<file path="config.mk">
export PLATFORM = ihp-sg13g2
export DESIGN_NAME = memwb_writeback
export DESIGN_NICKNAME = d
export VERILOG_FILES = /design/src/rtl/memwb_writeback.sv
export SDC_FILE = /design/constraint.sdc
export NUM_CORES = 1
export LEC_CHECK = 0
export ABC_AREA = 1
export BUFFER_PORTS_ARGS = -buffer_cell sg13g2_buf_4
export CORE_UTILIZATION = 45
export CTS_BUF_LIST = sg13g2_buf_8
export DETAILED_ROUTE_END_ITERATION = 10
export HOLD_SLACK_MARGIN = 0.12
export PLACE_DENSITY = 0.72
export SYNTH_ARGS = -nofsm -noshare
export SYNTH_HDL_FRONTEND = slang
export SYNTH_SLANG_ARGS = --single-unit
export TNS_END_PERCENT = 50
</file>
<file path="constraint.sdc">
create_clock -name i_clk -period 3.3 [get_ports i_clk]
set_clock_uncertainty 0.2 [all_clocks]
set_input_delay 0.33 -clock i_clk [delete_from_list [all_inputs] [get_ports i_clk]]
set_output_delay 0.33 -clock i_clk [all_outputs]
set_load 0.05 [all_outputs]
</file>
<file path="src/rtl/memwb_writeback.sv">
// memwb_writeback
//   MEM/WB writeback stage. ALU and link results retire on the edge after
//   they are presented. Loads park the stage in LWAIT until the data memory
//   acknowledges or the wait budget runs out. Upstream is held by o_stall
//   while a load is outstanding.
//
// Ports
//   i_clk, i_rstb          pipeline clock, synchronous active-low reset
//   i_in_valid             EX/MEM instruction valid
//   i_in_aluout            ALU result / load address
//   i_in_pc                instruction PC (link value is PC+4)
//   i_in_rd                destination register index
//   i_in_reg_write         instruction writes the regfile
//   i_in_dmem1aluout       1 = load, 0 = ALU/link result
//   i_in_link_pc           1 = write PC+4 (ignored for loads)
//   i_in_funct3            load size/sign code
//   i_dmem_rdata           data memory read word
//   i_dmem_ack             read data valid (looked at only in LWAIT)
//   o_stall                upstream must hold its inputs
//   o_reg_write            regfile write enable (pulse)
//   o_rd, o_indata         regfile write index / data
//   o_wb_valid             pulse per retired instruction
//   o_load_err             pulse per abandoned or illegal load
//
// state | meaning
// ------+-----------------------------------------------------------
// IDLE  | accepting instructions; ALU/link results retire directly
// LWAIT | load outstanding; waiting for ack, counting toward timeout

module memwb_writeback #(
    parameter int TIMEOUT = 15
) (
    input  logic        i_clk,
    input  logic        i_rstb,
    input  logic        i_in_valid,
    input  logic [31:0] i_in_aluout,
    input  logic [31:0] i_in_pc,
    input  logic [4:0]  i_in_rd,
    input  logic        i_in_reg_write,
    input  logic        i_in_dmem1aluout,
    input  logic        i_in_link_pc,
    input  logic [2:0]  i_in_funct3,
    input  logic [31:0] i_dmem_rdata,
    input  logic        i_dmem_ack,
    output logic        o_stall,
    output logic        o_reg_write,
    output logic [4:0]  o_rd,
    output logic [31:0] o_indata,
    output logic        o_wb_valid,
    output logic        o_load_err
);

    typedef enum logic {
        S_IDLE  = 1'b0,
        S_LWAIT = 1'b1
    } state_t;

    // Terminal count: the last LWAIT cycle that may still accept an ack.
    localparam logic [3:0] TC = 4'(TIMEOUT - 1);

    state_t      r_state;
    logic [3:0]  r_cnt;
    logic [4:0]  r_ld_rd;
    logic        r_ld_we;
    logic [2:0]  r_ld_f3;
    logic [1:0]  r_ld_off;
    logic        r_reg_write;
    logic [4:0]  r_rd;
    logic [31:0] r_indata;
    logic        r_wb_valid;
    logic        r_load_err;

    logic [7:0]  w_byte;
    logic [15:0] w_half;
    logic [31:0] w_load_data;
    logic        w_f3_legal;

    // Low address bits beyond the access size are simply ignored.
    always_comb begin
        w_byte = 8'h00;
        case (r_ld_off)
            2'd0: w_byte = i_dmem_rdata[7:0];
            2'd1: w_byte = i_dmem_rdata[15:8];
            2'd2: w_byte = i_dmem_rdata[23:16];
            2'd3: w_byte = i_dmem_rdata[31:24];
            default: w_byte = 8'h00;
        endcase
        w_half = r_ld_off[1] ? i_dmem_rdata[31:16] : i_dmem_rdata[15:0];

        w_f3_legal  = 1'b1;
        w_load_data = 32'h0;
        case (r_ld_f3)
            3'b000: w_load_data = {{24{w_byte[7]}}, w_byte};
            3'b001: w_load_data = {{16{w_half[15]}}, w_half};
            3'b010: w_load_data = i_dmem_rdata;
            3'b100: w_load_data = {24'h0, w_byte};
            3'b101: w_load_data = {16'h0, w_half};
            default: w_f3_legal = 1'b0;
        endcase
    end

    always_ff @(posedge i_clk) begin
        if (!i_rstb) begin
            r_state     <= S_IDLE;
            r_cnt       <= 4'd0;
            r_ld_rd     <= 5'd0;
            r_ld_we     <= 1'b0;
            r_ld_f3     <= 3'd0;
            r_ld_off    <= 2'd0;
            r_reg_write <= 1'b0;
            r_rd        <= 5'd0;
            r_indata    <= 32'h0;
            r_wb_valid  <= 1'b0;
            r_load_err  <= 1'b0;
        end else begin
            r_reg_write <= 1'b0;
            r_wb_valid  <= 1'b0;
            r_load_err  <= 1'b0;
            case (r_state)
                S_IDLE: begin
                    if (i_in_valid) begin
                        if (i_in_dmem1aluout) begin
                            r_ld_rd  <= i_in_rd;
                            r_ld_we  <= i_in_reg_write & (i_in_rd != 5'd0);
                            r_ld_f3  <= i_in_funct3;
                            r_ld_off <= i_in_aluout[1:0];
                            r_cnt    <= 4'd0;
                            r_state  <= S_LWAIT;
                        end else begin
                            r_reg_write <= i_in_reg_write & (i_in_rd != 5'd0);
                            r_rd        <= i_in_rd;
                            r_indata    <= i_in_link_pc ? (i_in_pc + 32'd4) : i_in_aluout;
                            r_wb_valid  <= 1'b1;
                        end
                    end
                end
                S_LWAIT: begin
                    // An ack on the terminal-count cycle wins over the timeout.
                    if (i_dmem_ack) begin
                        r_state <= S_IDLE;
                        if (w_f3_legal) begin
                            r_reg_write <= r_ld_we;
                            r_rd        <= r_ld_rd;
                            r_indata    <= w_load_data;
                            r_wb_valid  <= 1'b1;
                        end else begin
                            r_load_err  <= 1'b1;
                        end
                    end else if (r_cnt == TC) begin
                        r_state    <= S_IDLE;
                        r_load_err <= 1'b1;
                    end else begin
                        r_cnt <= r_cnt + 4'd1;
                    end
                end
                default: r_state <= S_IDLE;
            endcase
        end
    end

    assign o_stall     = (r_state == S_LWAIT);
    assign o_reg_write = r_reg_write;
    assign o_rd        = r_rd;
    assign o_indata    = r_indata;
    assign o_wb_valid  = r_wb_valid;
    assign o_load_err  = r_load_err;

endmodule

</file>
Yosys cells after proc, flatten, opt, wreduce, memory -nomap -nowiden
Cells that the tools add are included.
Widths: inputs -> output; s select.
{"block": "word_totals", "regBits": 56, "latch_bits": 0, "ramBits": 0, "rom_bits": 0, "inputBits": 111, "output_inout_bits": 41, "wordCells": 76, "n_memories": 0}
{"block": "op_classes", "addsub": 2, "mul": 0, "div_mod_pow": 0, "n_lt_le_gt_ge": 0, "eq_ne": 15, "n_shift": 0, "n_mux": 38, "bitwise": 2, "reduce_logical": 8}
{"cell": "$mux 32", "n": 5}
{"cell": "$pmux 32 s5", "n": 1}
{"cell": "$pmux 32 s2", "n": 1}
{"cell": "$add 32x3->32 const B", "n": 1}
{"cell": "$pmux 8 s4", "n": 1}
{"cell": "$mux 5", "n": 4}
{"cell": "$mux 1", "n": 16}
{"cell": "$mux 16", "n": 1}
{"cell": "$mux 4", "n": 4}
{"cell": "$ne 2x2->1 const B", "n": 6}
{"cell": "$pmux 5 s2", "n": 1}
{"cell": "$pmux 4 s2", "n": 1}
{"cell": "$reduce_and 4->1", "n": 2}
{"cell": "$eq 3x3->1 const B", "n": 2}
{"cell": "$pmux 1 s2", "n": 3}
{"cell": "$reduce_bool 5->1", "n": 1}
{"cell": "$reduce_or 5->1", "n": 1}
{"cell": "$add 4x1->4 const B", "n": 1}
{"cell": "$eq 2x2->1 const B", "n": 2}
{"cell": "$eq 4x4->1 const B", "n": 1}
{"cell": "$eq 3x1->1 const B", "n": 1}
{"cell": "$eq 3x2->1 const B", "n": 1}
{"cell": "$logic_not 3->1", "n": 1}
{"cell": "$reduce_and 3->1", "n": 1}
{"cell": "other kinds (6)", "n": 6}

Longest topological paths before layout
Gate-level depths: netlist (run 1).
{"block": "logic_depth", "depth_word": 6, "mapped_depth": 17, "depth_no_buf": 17}

Least setup slack after synthesis (run 1)
No wires, ideal clock.
{"block": "synth_timing", "kind": "input port to flip-flop", "from": "input i_in_pc[3]", "to": "register r_indata[28], in the netlist o_indata[28]", "setup_ps": 118, "arrival_ps": 2266, "path_slack_ps": 717, "path_stages": 16, "path_cell_list": "nand2_2 -> nor3_2 -> nand4_1 -> nor3_2 -> nand4_1 -> nor3_2 -> nand4_1 -> nor3_2 -> nand3_1 -> nor3_2 -> nand3_1 -> nand2b_1 -> nand3_1 -> nand2_1 -> nand2_2 -> nand2_2"}
{"block": "synth_via", "elab_chain_len": 5}
{"element": "start, declared", "line": "37", "source": "input logic [31:0] i_in_pc,"}
{"element": "$add 32x3->32", "line": "132", "source": "r_indata <= i_in_link_pc ? (i_in_pc + 32'd4) : i_in_aluout;"}
{"element": "$mux 32", "line": "132"}
{"element": "$mux 32", "line": "122", "source": "if (i_in_dmem1aluout) begin"}
{"element": "$mux 32", "line": "121", "source": "if (i_in_valid) begin"}
{"element": "$pmux 32 s2", "line": "119", "source": "case (r_state)"}
{"element": "end signal, assigned", "line": "132"}
{"element": "end signal, assigned", "line": "144", "source": "r_indata <= w_load_data;"}
{"element": "end, declared", "line": "69", "source": "logic [31:0] r_indata;"}
No other way between the ends. The select of a mux whose other input is x is not followed.
A chain may end at the register's enable or synchronous reset.

Worst setup path after layout (run 1)
{"block": "layout_timing", "from": "input i_in_pc[3]", "to": "register r_indata[29], in the netlist o_indata[29]"}
Same word-level chain as after synthesis.

==> results of run 1 <==
==> cell type report <==
type / count / area (sq um)
timing repair buffer: 212 / 2807
tie: 56 / 406.4
fill: 781 / 4884
clock buffer: 9 / 212.3
sequential: 56 / 2743
multi-input combinational: 403 / 3656
inverter: 81 / 444.5
==> critical path: cells and delay by family <==
family	cells	cell delay, ps
AO/OA/AOI/OAI	1	60
buffers and inverters	1	70
AND/OR/NAND/NOR	15	2260
==> worst paths after layout <==
kind                                             endpoint  depth (start not counted)  slack, ps                 startpoint
worst min register to register  o_indata[19]$_SDFFE_PN0P_                          2        110  o_indata[19]$_SDFFE_PN0P_
worst max register to register       o_rd[2]$_SDFFE_PN0P_                         10       1380    r_ld_f3[2]$_SDFFE_PN0P_
worst max-delay path            o_indata[29]$_SDFFE_PN0P_                         17        420                 i_in_pc[3]
worst min-delay path            o_indata[19]$_SDFFE_PN0P_                          2        110  o_indata[19]$_SDFFE_PN0P_
==> layout by cell type (no fill, tap or decap) <==
cell           count
a22oi_1           11
a21o_1            14
buf_4            151
mux2_1             2
tiehi             56
inv_1             79
xnor2_1            8
nand3b_1           1
nor3_2             5
o21ai_1           88
nand3_1           31
inv_2              2
and3_1             1
dfrbpq_1          56
nand4_1            6
a21oi_2            1
nand2b_1           7
nor4_1             2
nor3_1             5
a21oi_1           86
nor2b_1            2
a221oi_1           2
nor2_1            29
or2_1              1
nand2_2            5
buf_1             42
and2_1             2
nand2_1           92
dlygate4sd3_1     19
nor2_2             2
buf_8              9
==> cell families after synthesis <==
group	synth area share (%)
AO/OA/AOI/OAI	26.88
XOR/XNOR	1.626
buffers and inverters	10.29
flip-flops	38.42
multiplexers	0.5082
other	0.1016
AND/OR/NAND/NOR	22.18
==> flip-flops by register name (all words and copies together) (netlist names) <==
| signal | flops |
|---|---|
| o_stall | 1 |
| o_load_err | 1 |
| r_cnt | 4 |
| o_wb_valid | 1 |
| o_indata | 32 |
| r_ld_f3 | 3 |
| r_ld_we | 1 |
| r_ld_off | 2 |
| o_reg_write | 1 |
| r_ld_rd | 5 |
| o_rd | 5 |
==> where the power goes <==
group	total, mW	internal, mW	switching (mW)
clock network	0.375	0.201	0.174
registers	0.992	0.974	0.0176
logic	0.395	0.172	0.224
total	1.76	1.35	0.415
==> stage by stage <==
| step | hold slack [ps] | worst slack, ps |
|---|---|---|
| after floorplan | 67.67 | 716.5 |
| after global placement | 84.38 | 375.4 |
| after detailed placement | 86.28 | 244.3 |
| after CTS | 120.5 | 456.9 |
| after global routing | 136.9 | 48.52 |
| final | 113.8 | 417.9 |
==> routing by layer <==
layer / vias to the layer above / track usage (%) / share of wire, %
Metal2: 2075 / 26.13 / 48
Metal3: 174 / 17.17 / 46
Metal1: 2386 / - / -
Metal5: - / 0 / 0.29
Metal4: 7 / 0.6463 / 5.6
==> results.py, run 1 <==
metrics = {
    "clock_tree": {
        "cts_tree": "done",
        "ctsResizeCount": 0,
        "clock_path_buffers": 2,
        "htree_levels": 3,
        "cts.sinks": 56,
        "numCtsBuffers": 9,
        "cts_setup_buffers": 0,
        "clk_latency_ps": 180,
        "cts-hold-fix-buffers": 19,
        "path_clk_slew_ps": 40,
        "clock_tree.root_cell": "buf_8",
    },
    "cells_and_area": {
        "finish.net_count": 930,
        "final_cells": 817,
        "syn_to_final_growth_pct": 43.80,
        "fin_area_sq_mm": 0.01027,
        "antenna_cells": 0,
        "drive_above_1_share_pct": 21.42,
        "utilization_pct": 67.77,
    },
    "routing": {
        "drc": 0,
        "metal3_length_microns": 9407,
        "wl_per_cell_microns": 25.13,
        "via_count": 4642,
        "metal4WireLength_microns": 1152,
        "drtPass1Iterations": 5,
        "metal2Wirelength_microns": 9909,
        "via_per_inst": 5.682,
        "ant_nets": 0,
        "drt-total-wl_microns": 20530,
        "drtIter0Drc": 336,
    },
    "synthesis": {
        "syn_area_sq_mm": 0.007141,
        "ys_types": 31,
        "synth_area_leaders": "dfrbpq_1 (38%), o21ai_1 (11%), a21oi_1 (11%)",
        "ys.flop_type": "dfrbpq_1",
        "synth_common_cells": "nand2_1 (92), o21ai_1 (88), a21oi_1 (86), inv_1 (79), dfrbpq_1 (56)",
        "yosysMostFrequentCell": "nand2_1",
        "synth_top_area_share_pct": 38.42,
        "syn_avg_cell_area_sq_um": 12.46,
        "yosys_warnings": 1,
        "synth-seq-cells": 56,
        "synth_area_leader_cell": "dfrbpq_1",
        "ys_seq_area_share_pct": 38.42,
        "syn_inst": 573,
    },
    "critical_path": {
        "worstPathCellList": "buf_4 > nand2_2 > nor3_2 > nand4_1 > nor3_2 > nand4_1 > nor3_2 > nand4_1 > nor3_2 > nand3_1 > nor3_2 > nand3_1 > nand2_1 > nand2_1 > nand2_1 > nand2_2 > a21oi_2",
        "cpMaxStageDelayCell": "nand4_1",
        "cpMostUsedCell": "nor3_2",
        "critPathArrivalTime_ps": 2740,
        "startpoint_type": "primary input",
        "required_ps": 3160,
        "crit_fanout": 8,
        "critPathMaxStageDelay_ps": 260,
        "end_kind": "flop",
        "crit_type": "primary input to flop",
    },
    "sta": {
        "hold_violations": 0,
        "finalCritPeriodShare_pct": 87.34,
        "setup_violations": 0,
        "setup_tns_ps": 0,
        "max-slew-margin-rel_pct": 88.11,
        "fmax_mhz": 347.0,
        "rsz0062_at_grt": "no",
        "worstMarginPinSlew_ps": 298.0,
        "maxSlewViolCount": 0,
        "fanout_violations": 0,
        "layout_min_cycle_time_ps": 2882,
    },
    "run_status": {
        "status": "complete, no violations",
    },
    "placed_design": {
        "port-buffer-count": 151,
        "dpl.hpwl_microns": 17280,
        "dp_cells": 789,
        "dpl_cell_area_sq_mm": 0.009747,
        "gp_congestion": 0.5504,
    },
    "die": {
        "start_util_pct": 47.13,
        "die_w_microns": 161.0,
        "dieHeight_microns": 161.0,
        "num_rows": 32,
        "num_io_pins": 152,
        "n_tap_cell": 0,
        "core_sq_mm": 0.01515,
        "dieArea_sq_mm": 0.02591,
    },
    "global_routing": {
        "grt_first_pass_wirelength_microns": 31650,
        "antenna_found_initial": 0,
        "track_usage_pct": 10.71,
        "grt_max_degree": 9,
        "grt_pass1_vias": 4758,
        "grt_overflow": 0,
    },
    "min_path": {
        "hold_path.class": "flop to flop",
    },
    "power": {
        "power_density_mw_per_mm2": 171.6,
        "p_leak_nw": 376.0,
        "total_power_mw": 1.762,
        "ir_drop_mv": 3.969,
    },
    "job": {
        "cap_violations": 0,
    },
}
(Power assumes the default switching activity.)
==> inputs of run 2 (changes only) <==
==> constraint.sdc (replaced) <==
create_clock -name i_clk -period 2.9 [get_ports i_clk]
set_clock_uncertainty 0.2 [all_clocks]
set_input_delay 0.29 -clock i_clk [delete_from_list [all_inputs] [get_ports i_clk]]
set_output_delay 0.29 -clock i_clk [all_outputs]
set_load 0.05 [all_outputs]
==> run 2 against run 1 <==
Compared with the run above:
- setup slack worse by 220 ps
- via count down 0.24%
- non-clock buffer count up 15
- critical path depth down 1
- sequential share of layout area down 0.51 points
- global-route usage up 0.16 points
- critical endpoint is now o_indata[25]$_SDFFE_PN0P_
==> results.py, run 2 (same netlist as run 1, synthesis figures left out) <==
metrics = {
    "global_routing": {
        "grt_pass1_vias": 4846,
        "grt_max_degree": 9,
        "antenna_found_initial": 0,
        "track_usage_pct": 10.87,
        "grt_overflow": 0,
        "grt_first_pass_wirelength_microns": 32140,
    },
    "critical_path": {
        "required_ps": 2750,
        "crit_type": "primary input to flop",
        "critPathArrivalTime_ps": 2550,
        "worstPathCellList": "buf_4 > nand2_2 > nor3_2 > nand4_1 > nor3_2 > nand4_1 > nor3_2 > nand4_1 > nor3_2 > nand3_1 > nor3_2 > buf_2 > nor2_1 > o21ai_1 > nand3_1 > o21ai_1",
        "startpoint_type": "primary input",
        "critPathMaxStageDelay_ps": 260,
        "cpMostUsedCell": "nor3_2",
        "end_kind": "flop",
        "crit_fanout": 6,
        "cpMaxStageDelayCell": "nand4_1",
    },
    "routing": {
        "drc": 0,
        "drt-total-wl_microns": 20700,
        "wl_per_cell_microns": 24.88,
        "ant_nets": 0,
        "drtPass1Iterations": 4,
        "via_count": 4631,
        "drtIter0Drc": 253,
        "via_per_inst": 5.566,
    },
    "sta": {
        "hold_slack_ps": 115.6,
        "setup_violations": 0,
        "fanout_violations": 0,
        "rsz0062_at_grt": "no",
        "hold_violations": 0,
        "worstMarginPinSlew_ps": 314.8,
        "finalCritPeriodShare_pct": 93.03,
        "layout_min_cycle_time_ps": 2698,
        "max-slew-margin-rel_pct": 87.44,
        "maxSlewViolCount": 0,
        "fmax_mhz": 370.7,
        "setup_tns_ps": 0,
    },
    "die": {
        "dieHeight_microns": 161.0,
        "n_tap_cell": 0,
        "die_w_microns": 161.0,
        "core_sq_mm": 0.01515,
        "dieArea_sq_mm": 0.02591,
        "start_util_pct": 47.13,
        "num_rows": 32,
        "num_io_pins": 152,
    },
    "job": {
        "cap_violations": 0,
    },
    "power": {
        "power_density_mw_per_mm2": 192.5,
        "p_leak_nw": 358.1,
        "total_power_mw": 2.015,
        "ir_drop_mv": 5.440,
    },
    "cells_and_area": {
        "utilization_pct": 69.10,
        "antenna_cells": 0,
        "drive_above_1_share_pct": 21.15,
        "final_cell_mix": "buf_4 (151), nand2_1 (92), o21ai_1 (88)",
        "largest_reg_flops": 32,
        "syn_to_final_growth_pct": 46.62,
        "final_common_cell": "buf_4",
        "finish.net_count": 945,
    },
    "min_path": {
        "hold_path.class": "flop to flop",
    },
    "clock_tree": {
        "ctsResizeCount": 0,
        "cts_tree": "done",
        "clk_latency_ps": 180,
        "path_clk_slew_ps": 30,
        "clock_path_buffers": 2,
        "cts.sinks": 56,
        "numCtsBuffers": 9,
        "htree_levels": 3,
        "clock_tree.root_cell": "buf_8",
    },
    "run_status": {
        "status": "complete, no violations",
    },
    "placed_design": {
        "gp_congestion": 0.5452,
        "dpl.hpwl_microns": 17160,
        "port-buffer-count": 151,
    },
}
-- run 2: changes by cell type in the layout (fill, tap and decap cells not counted), sizes merged --
| cell | before | now |
|---|---|---|
| dlygate4sd3 | 19 | 29 |
| buf | 202 | 207 |
-- run 2: through the flow --
stage / worst slack, ps / std cells / cell area, sq um
floorplan: 356.5 / 628 / 7541
global placement: 177.9 / 792 / 9769
detailed placement: 48.53 / 792 / 9769
CTS: 223.9 / 830 / 10450
global route: 1.773 / 832 / 10470
finish: 202.2 / 832 / 10470
-- run 2: metal layers --
| metal | global-route usage, % | vias up | routed length [microns] |
|---|---|---|---|
| Metal1 | - | 2420 | - |
| Metal2 | 26.27 | 2039 | 9924 |
| Metal3 | 17.23 | 168 | 9422 |
| Metal4 | 1.170 | 4 | 1347 |
| Metal5 | 0 | - | 6 |
-- run 2: where the power goes --
part | internal, mW | switching (mW) | total [mW]
logic | 0.205 | 0.256 | 0.461
clock network | 0.229 | 0.196 | 0.425
registers | 1.11 | 0.0207 | 1.13
-- run 2: worst paths after layout --
| path | slack, ps | endpoint | cells past startpoint | start |
|---|---|---|---|---|
| worst max-delay path | 200 | o_indata[25]$_SDFFE_PN0P_ | 16 | i_in_pc[3] |
| worst min-delay path | 120 | o_rd[1]$_SDFFE_PN0P_ | 2 | o_rd[1]$_SDFFE_PN0P_ |
| worst max register to register | 1130 | o_indata[17]$_SDFFE_PN0P_ | 10 | r_ld_off[1]$_SDFFE_PN0P_ |
| worst min register to register | 120 | o_rd[1]$_SDFFE_PN0P_ | 2 | o_rd[1]$_SDFFE_PN0P_ |
-- run 2: worst max-delay path: cells and delay by family --
kind,cells,cell delay [ps]
simple gates,12,1900
buf+inv,2,210
compound gates,2,140
-- run 2: cell type report --
class,instances,area [sq um]
repair buffers,227,3008
inverters,81,444.5
multi-input cells,403,3656
flip-flops and latches,56,2743
fillers,817,4683
clock buffers,9,212.3
tie cells,56,406.4
-- run 2: timing repair --
item / 4_1_cts / 5_1_grt
hold buffers: 29 / 0
setup endpoints to repair: 0 / 4
setup buffers: 0 / 2
endpoints found under the hold margin: 29 / 0
==> inputs of run 3 (changes only) <==
--- a/config.mk
+++ b/config.mk
@@ -5,7 +5,6 @@
 export SDC_FILE = /design/constraint.sdc
 export NUM_CORES = 1
 export LEC_CHECK = 0
-export ABC_AREA = 1
 export BUFFER_PORTS_ARGS = -buffer_cell sg13g2_buf_4
 export CORE_UTILIZATION = 45
 export CTS_BUF_LIST = sg13g2_buf_8
==> run 3 against run 2 <==
Compared with the run above:
- global-route usage about the same
- design area grew 0.19%
- hold slack worse by 2.5 ps
- core utilization shrank 2.7 points
- wire length rose by 3.4%
- critical endpoint is now o_indata[16]$_SDFFE_PN0P_
- flip-flop and latch count unchanged
- largest cell class unchanged
- final cell count is 13% lower
- die area up 1.5%
- synthesized cell count decreased by 16%
==> results.py, run 3 <==
metrics = {
    "global_routing": {
        "grt_first_pass_wirelength_microns": 32280,
        "grt_max_degree": 9,
        "grt_pass1_vias": 4467,
        "grt_overflow": 0,
        "track_usage_pct": 10.90,
        "antenna_found_initial": 0,
    },
    "clock_tree": {
        "cts_tree": "done",
        "cts.sinks": 56,
        "clock_tree.root_cell": "buf_8",
        "numCtsBuffers": 9,
        "path_clk_slew_ps": 30,
        "htree_levels": 3,
        "cts_setup_buffers": 0,
        "clk_latency_ps": 180,
        "clock_path_buffers": 2,
    },
    "synthesis": {
        "ys_seq_area_share_pct": 37.72,
        "ys_types": 36,
        "yosysMostFrequentCell": "dfrbpq_1",
        "syn_avg_cell_area_sq_um": 15.09,
        "ys.flop_type": "dfrbpq_1",
        "yosys_warnings": 1,
        "syn_area_sq_mm": 0.007274,
        "synth_common_cells": "dfrbpq_1 (56), nand2_1 (49), a21oi_1 (40), nor2_1 (39), o21ai_1 (37)",
        "synth_area_leaders": "dfrbpq_1 (38%), a221oi_1 (5.8%), a21oi_1 (5.0%)",
        "syn_inst": 482,
        "synth_area_leader_cell": "dfrbpq_1",
        "synth_top_area_share_pct": 37.72,
        "synth-seq-cells": 56,
    },
    "min_path": {
        "hold_path.class": "flop to flop",
        "holdPathEnd": "o_indata[27]$_SDFFE_PN0P_",
        "hold_depth": 1,
        "hp-start": "o_indata[27]$_SDFFE_PN0P_",
    },
    "routing": {
        "ant_nets": 0,
        "metal3_length_microns": 9446,
        "wl_per_cell_microns": 29.52,
        "drt-total-wl_microns": 21400,
        "metal4WireLength_microns": 863,
        "drc": 0,
        "via_per_inst": 6.229,
        "via_count": 4516,
        "metal2Wirelength_microns": 11050,
        "drtPass1Iterations": 5,
        "drtIter0Drc": 324,
    },
    "power": {
        "ir_drop_mv": 3.915,
        "clkPwrFrac_pct": 20.9,
        "combPwrFrac_pct": 22.1,
        "power_switching_mw": 0.4360,
        "p_int_mw": 1.539,
        "power_density_mw_per_mm2": 188.3,
        "switching_share_pct": 22.07,
        "total_power_mw": 1.976,
        "seq_power_share_pct": 57.0,
        "p_leak_nw": 410.1,
    },
    "sta": {
        "hold_slack_ps": 113.0,
        "fanout_violations": 0,
        "fmax_mhz": 468.3,
        "rsz0062_at_grt": "no",
        "maxSlewViolCount": 0,
        "worstMarginPinSlew_ps": 585.9,
        "hold_violations": 0,
        "layout_min_cycle_time_ps": 2135,
        "max-slew-margin-rel_pct": 76.63,
        "timing.final.ws_setup_ps": 764.6,
        "setup_violations": 0,
        "setup_tns_ps": 0,
        "finalCritPeriodShare_pct": 73.63,
    },
    "placed_design": {
        "dp_cells": 682,
        "gp_congestion": 0.5566,
        "dpl_cell_area_sq_mm": 0.009723,
        "port-buffer-count": 151,
        "dpl.hpwl_microns": 17870,
        "pre_cts_ws_ps": 717.8,
    },
    "cells_and_area": {
        "finish.net_count": 838,
        "fin_area_sq_mm": 0.01049,
        "final_common_cell": "buf_4",
        "utilization_pct": 66.37,
        "drive_above_1_share_pct": 23.86,
        "final_cell_mix": "buf_4 (151), dfrbpq_1 (56), tiehi (56)",
        "final_cells": 725,
        "largest_reg_flops": 32,
        "antenna_cells": 0,
        "syn_to_final_growth_pct": 44.23,
    },
    "critical_path": {
        "r2r_end": "o_indata[16]$_SDFFE_PN0P_",
        "end_kind": "flop",
        "r2r_slack_ps": 760,
        "reg2reg_depth": 8,
        "rr_startpoint": "o_stall$_SDFF_PN0_",
        "crit_type": "flop to flop",
        "startpoint_type": "flop",
        "critPathArrivalTime_ps": 2000,
        "crit_fanout": 8,
        "required_ps": 2760,
    },
    "die": {
        "die_w_microns": 162.1,
        "start_util_pct": 46.02,
        "num_io_pins": 152,
        "n_tap_cell": 0,
        "core_sq_mm": 0.01581,
        "dieHeight_microns": 162.1,
        "num_rows": 33,
        "dieArea_sq_mm": 0.02629,
    },
    "job": {
        "cap_violations": 0,
    },
    "run_status": {
        "status": "complete, no violations",
    },
}
-- run 3: changes by cell type after synthesis, sizes merged, moves of 7 or more --
cell | before | now
a21o | 14 | 22
a21oi | 87 | 40
buf | 32 | 40
nand2 | 97 | 51
nor2 | 31 | 41
and2 | 2 | 19
mux4 | 0 | 7
inv | 81 | 9
o21ai | 88 | 37
xnor2 | 8 | 17
a221oi | 2 | 29
-- run 3: worst max-delay path: stages, from the launching register on --
cell      delay (ps)
dfrbpq_1         270
nor2b_1          260
a22oi_1          290
nor2_1           300
buf_1            210
buf_1            210
o21ai_1           80
a221oi_1         100
a21o_1           100
-- run 3: repair_timing --
item                      CTS  global route
gates resized for setup     0             0
hold buffers               34             0
hold endpoints to repair   30             0
-- run 3: how the worst max path moves through the flow --
stage,startpoint,endpoint,cells past startpoint,slack (ps)
final,o_stall$_SDFF_PN0_,o_indata[16]$_SDFFE_PN0P_,8,760
after global routing,o_stall$_SDFF_PN0_,o_indata[10]$_SDFFE_PN0P_,8,530
after CTS,o_stall$_SDFF_PN0_,o_indata[10]$_SDFFE_PN0P_,8,780
after detailed placement,i_in_valid,o_indata[10]$_SDFFE_PN0P_,9,720
after global placement,i_in_pc[5],o_indata[25]$_SDFFE_PN0P_,8,820
after floorplan,o_stall$_SDFF_PN0_,o_indata[18]$_SDFFE_PN0P_,10,1340
-- run 3: kinds of logic after synthesis --
kind of cell           synth area share [%]
multiplexers                          5.663
buffers and inverters                 6.037
XOR/XNOR                              4.590
flip-flops                            37.72
AO/OA/AOI/OAI                         21.02
other                               0.09978
AND/OR/NAND/NOR                       24.87
-- run 3: power by group through the flow --
stage               Combinational, mW  Clock [mW]  Sequential [mW]
finish                          0.436       0.413             1.13
global route                    0.465       0.448             1.13
CTS                             0.432       0.422             1.13
detailed placement              0.400           0             1.14
global placement                0.394           0             1.14
floorplan                       0.149           0             1.19
-- run 3: layer usage --
| layer | share of wire, % | GRT usage, % |
|---|---|---|
| Metal5 | 0.18 | 0 |
| Metal3 | 44 | 16.91 |
| Metal2 | 52 | 27.83 |
| Metal4 | 4.0 | 0.1035 |
-- run 3: final cells by class --
| type | count | area (sq um) |
|---|---|---|
| Inverter | 9 | 50.80 |
| Multi-Input combinational cell | 376 | 4084 |
| Fill cell | 809 | 5316 |
| Tie cell | 56 | 406.4 |
| Timing Repair Buffer | 219 | 2994 |
| Clock buffer | 9 | 212.3 |
| Sequential cell | 56 | 2743 |
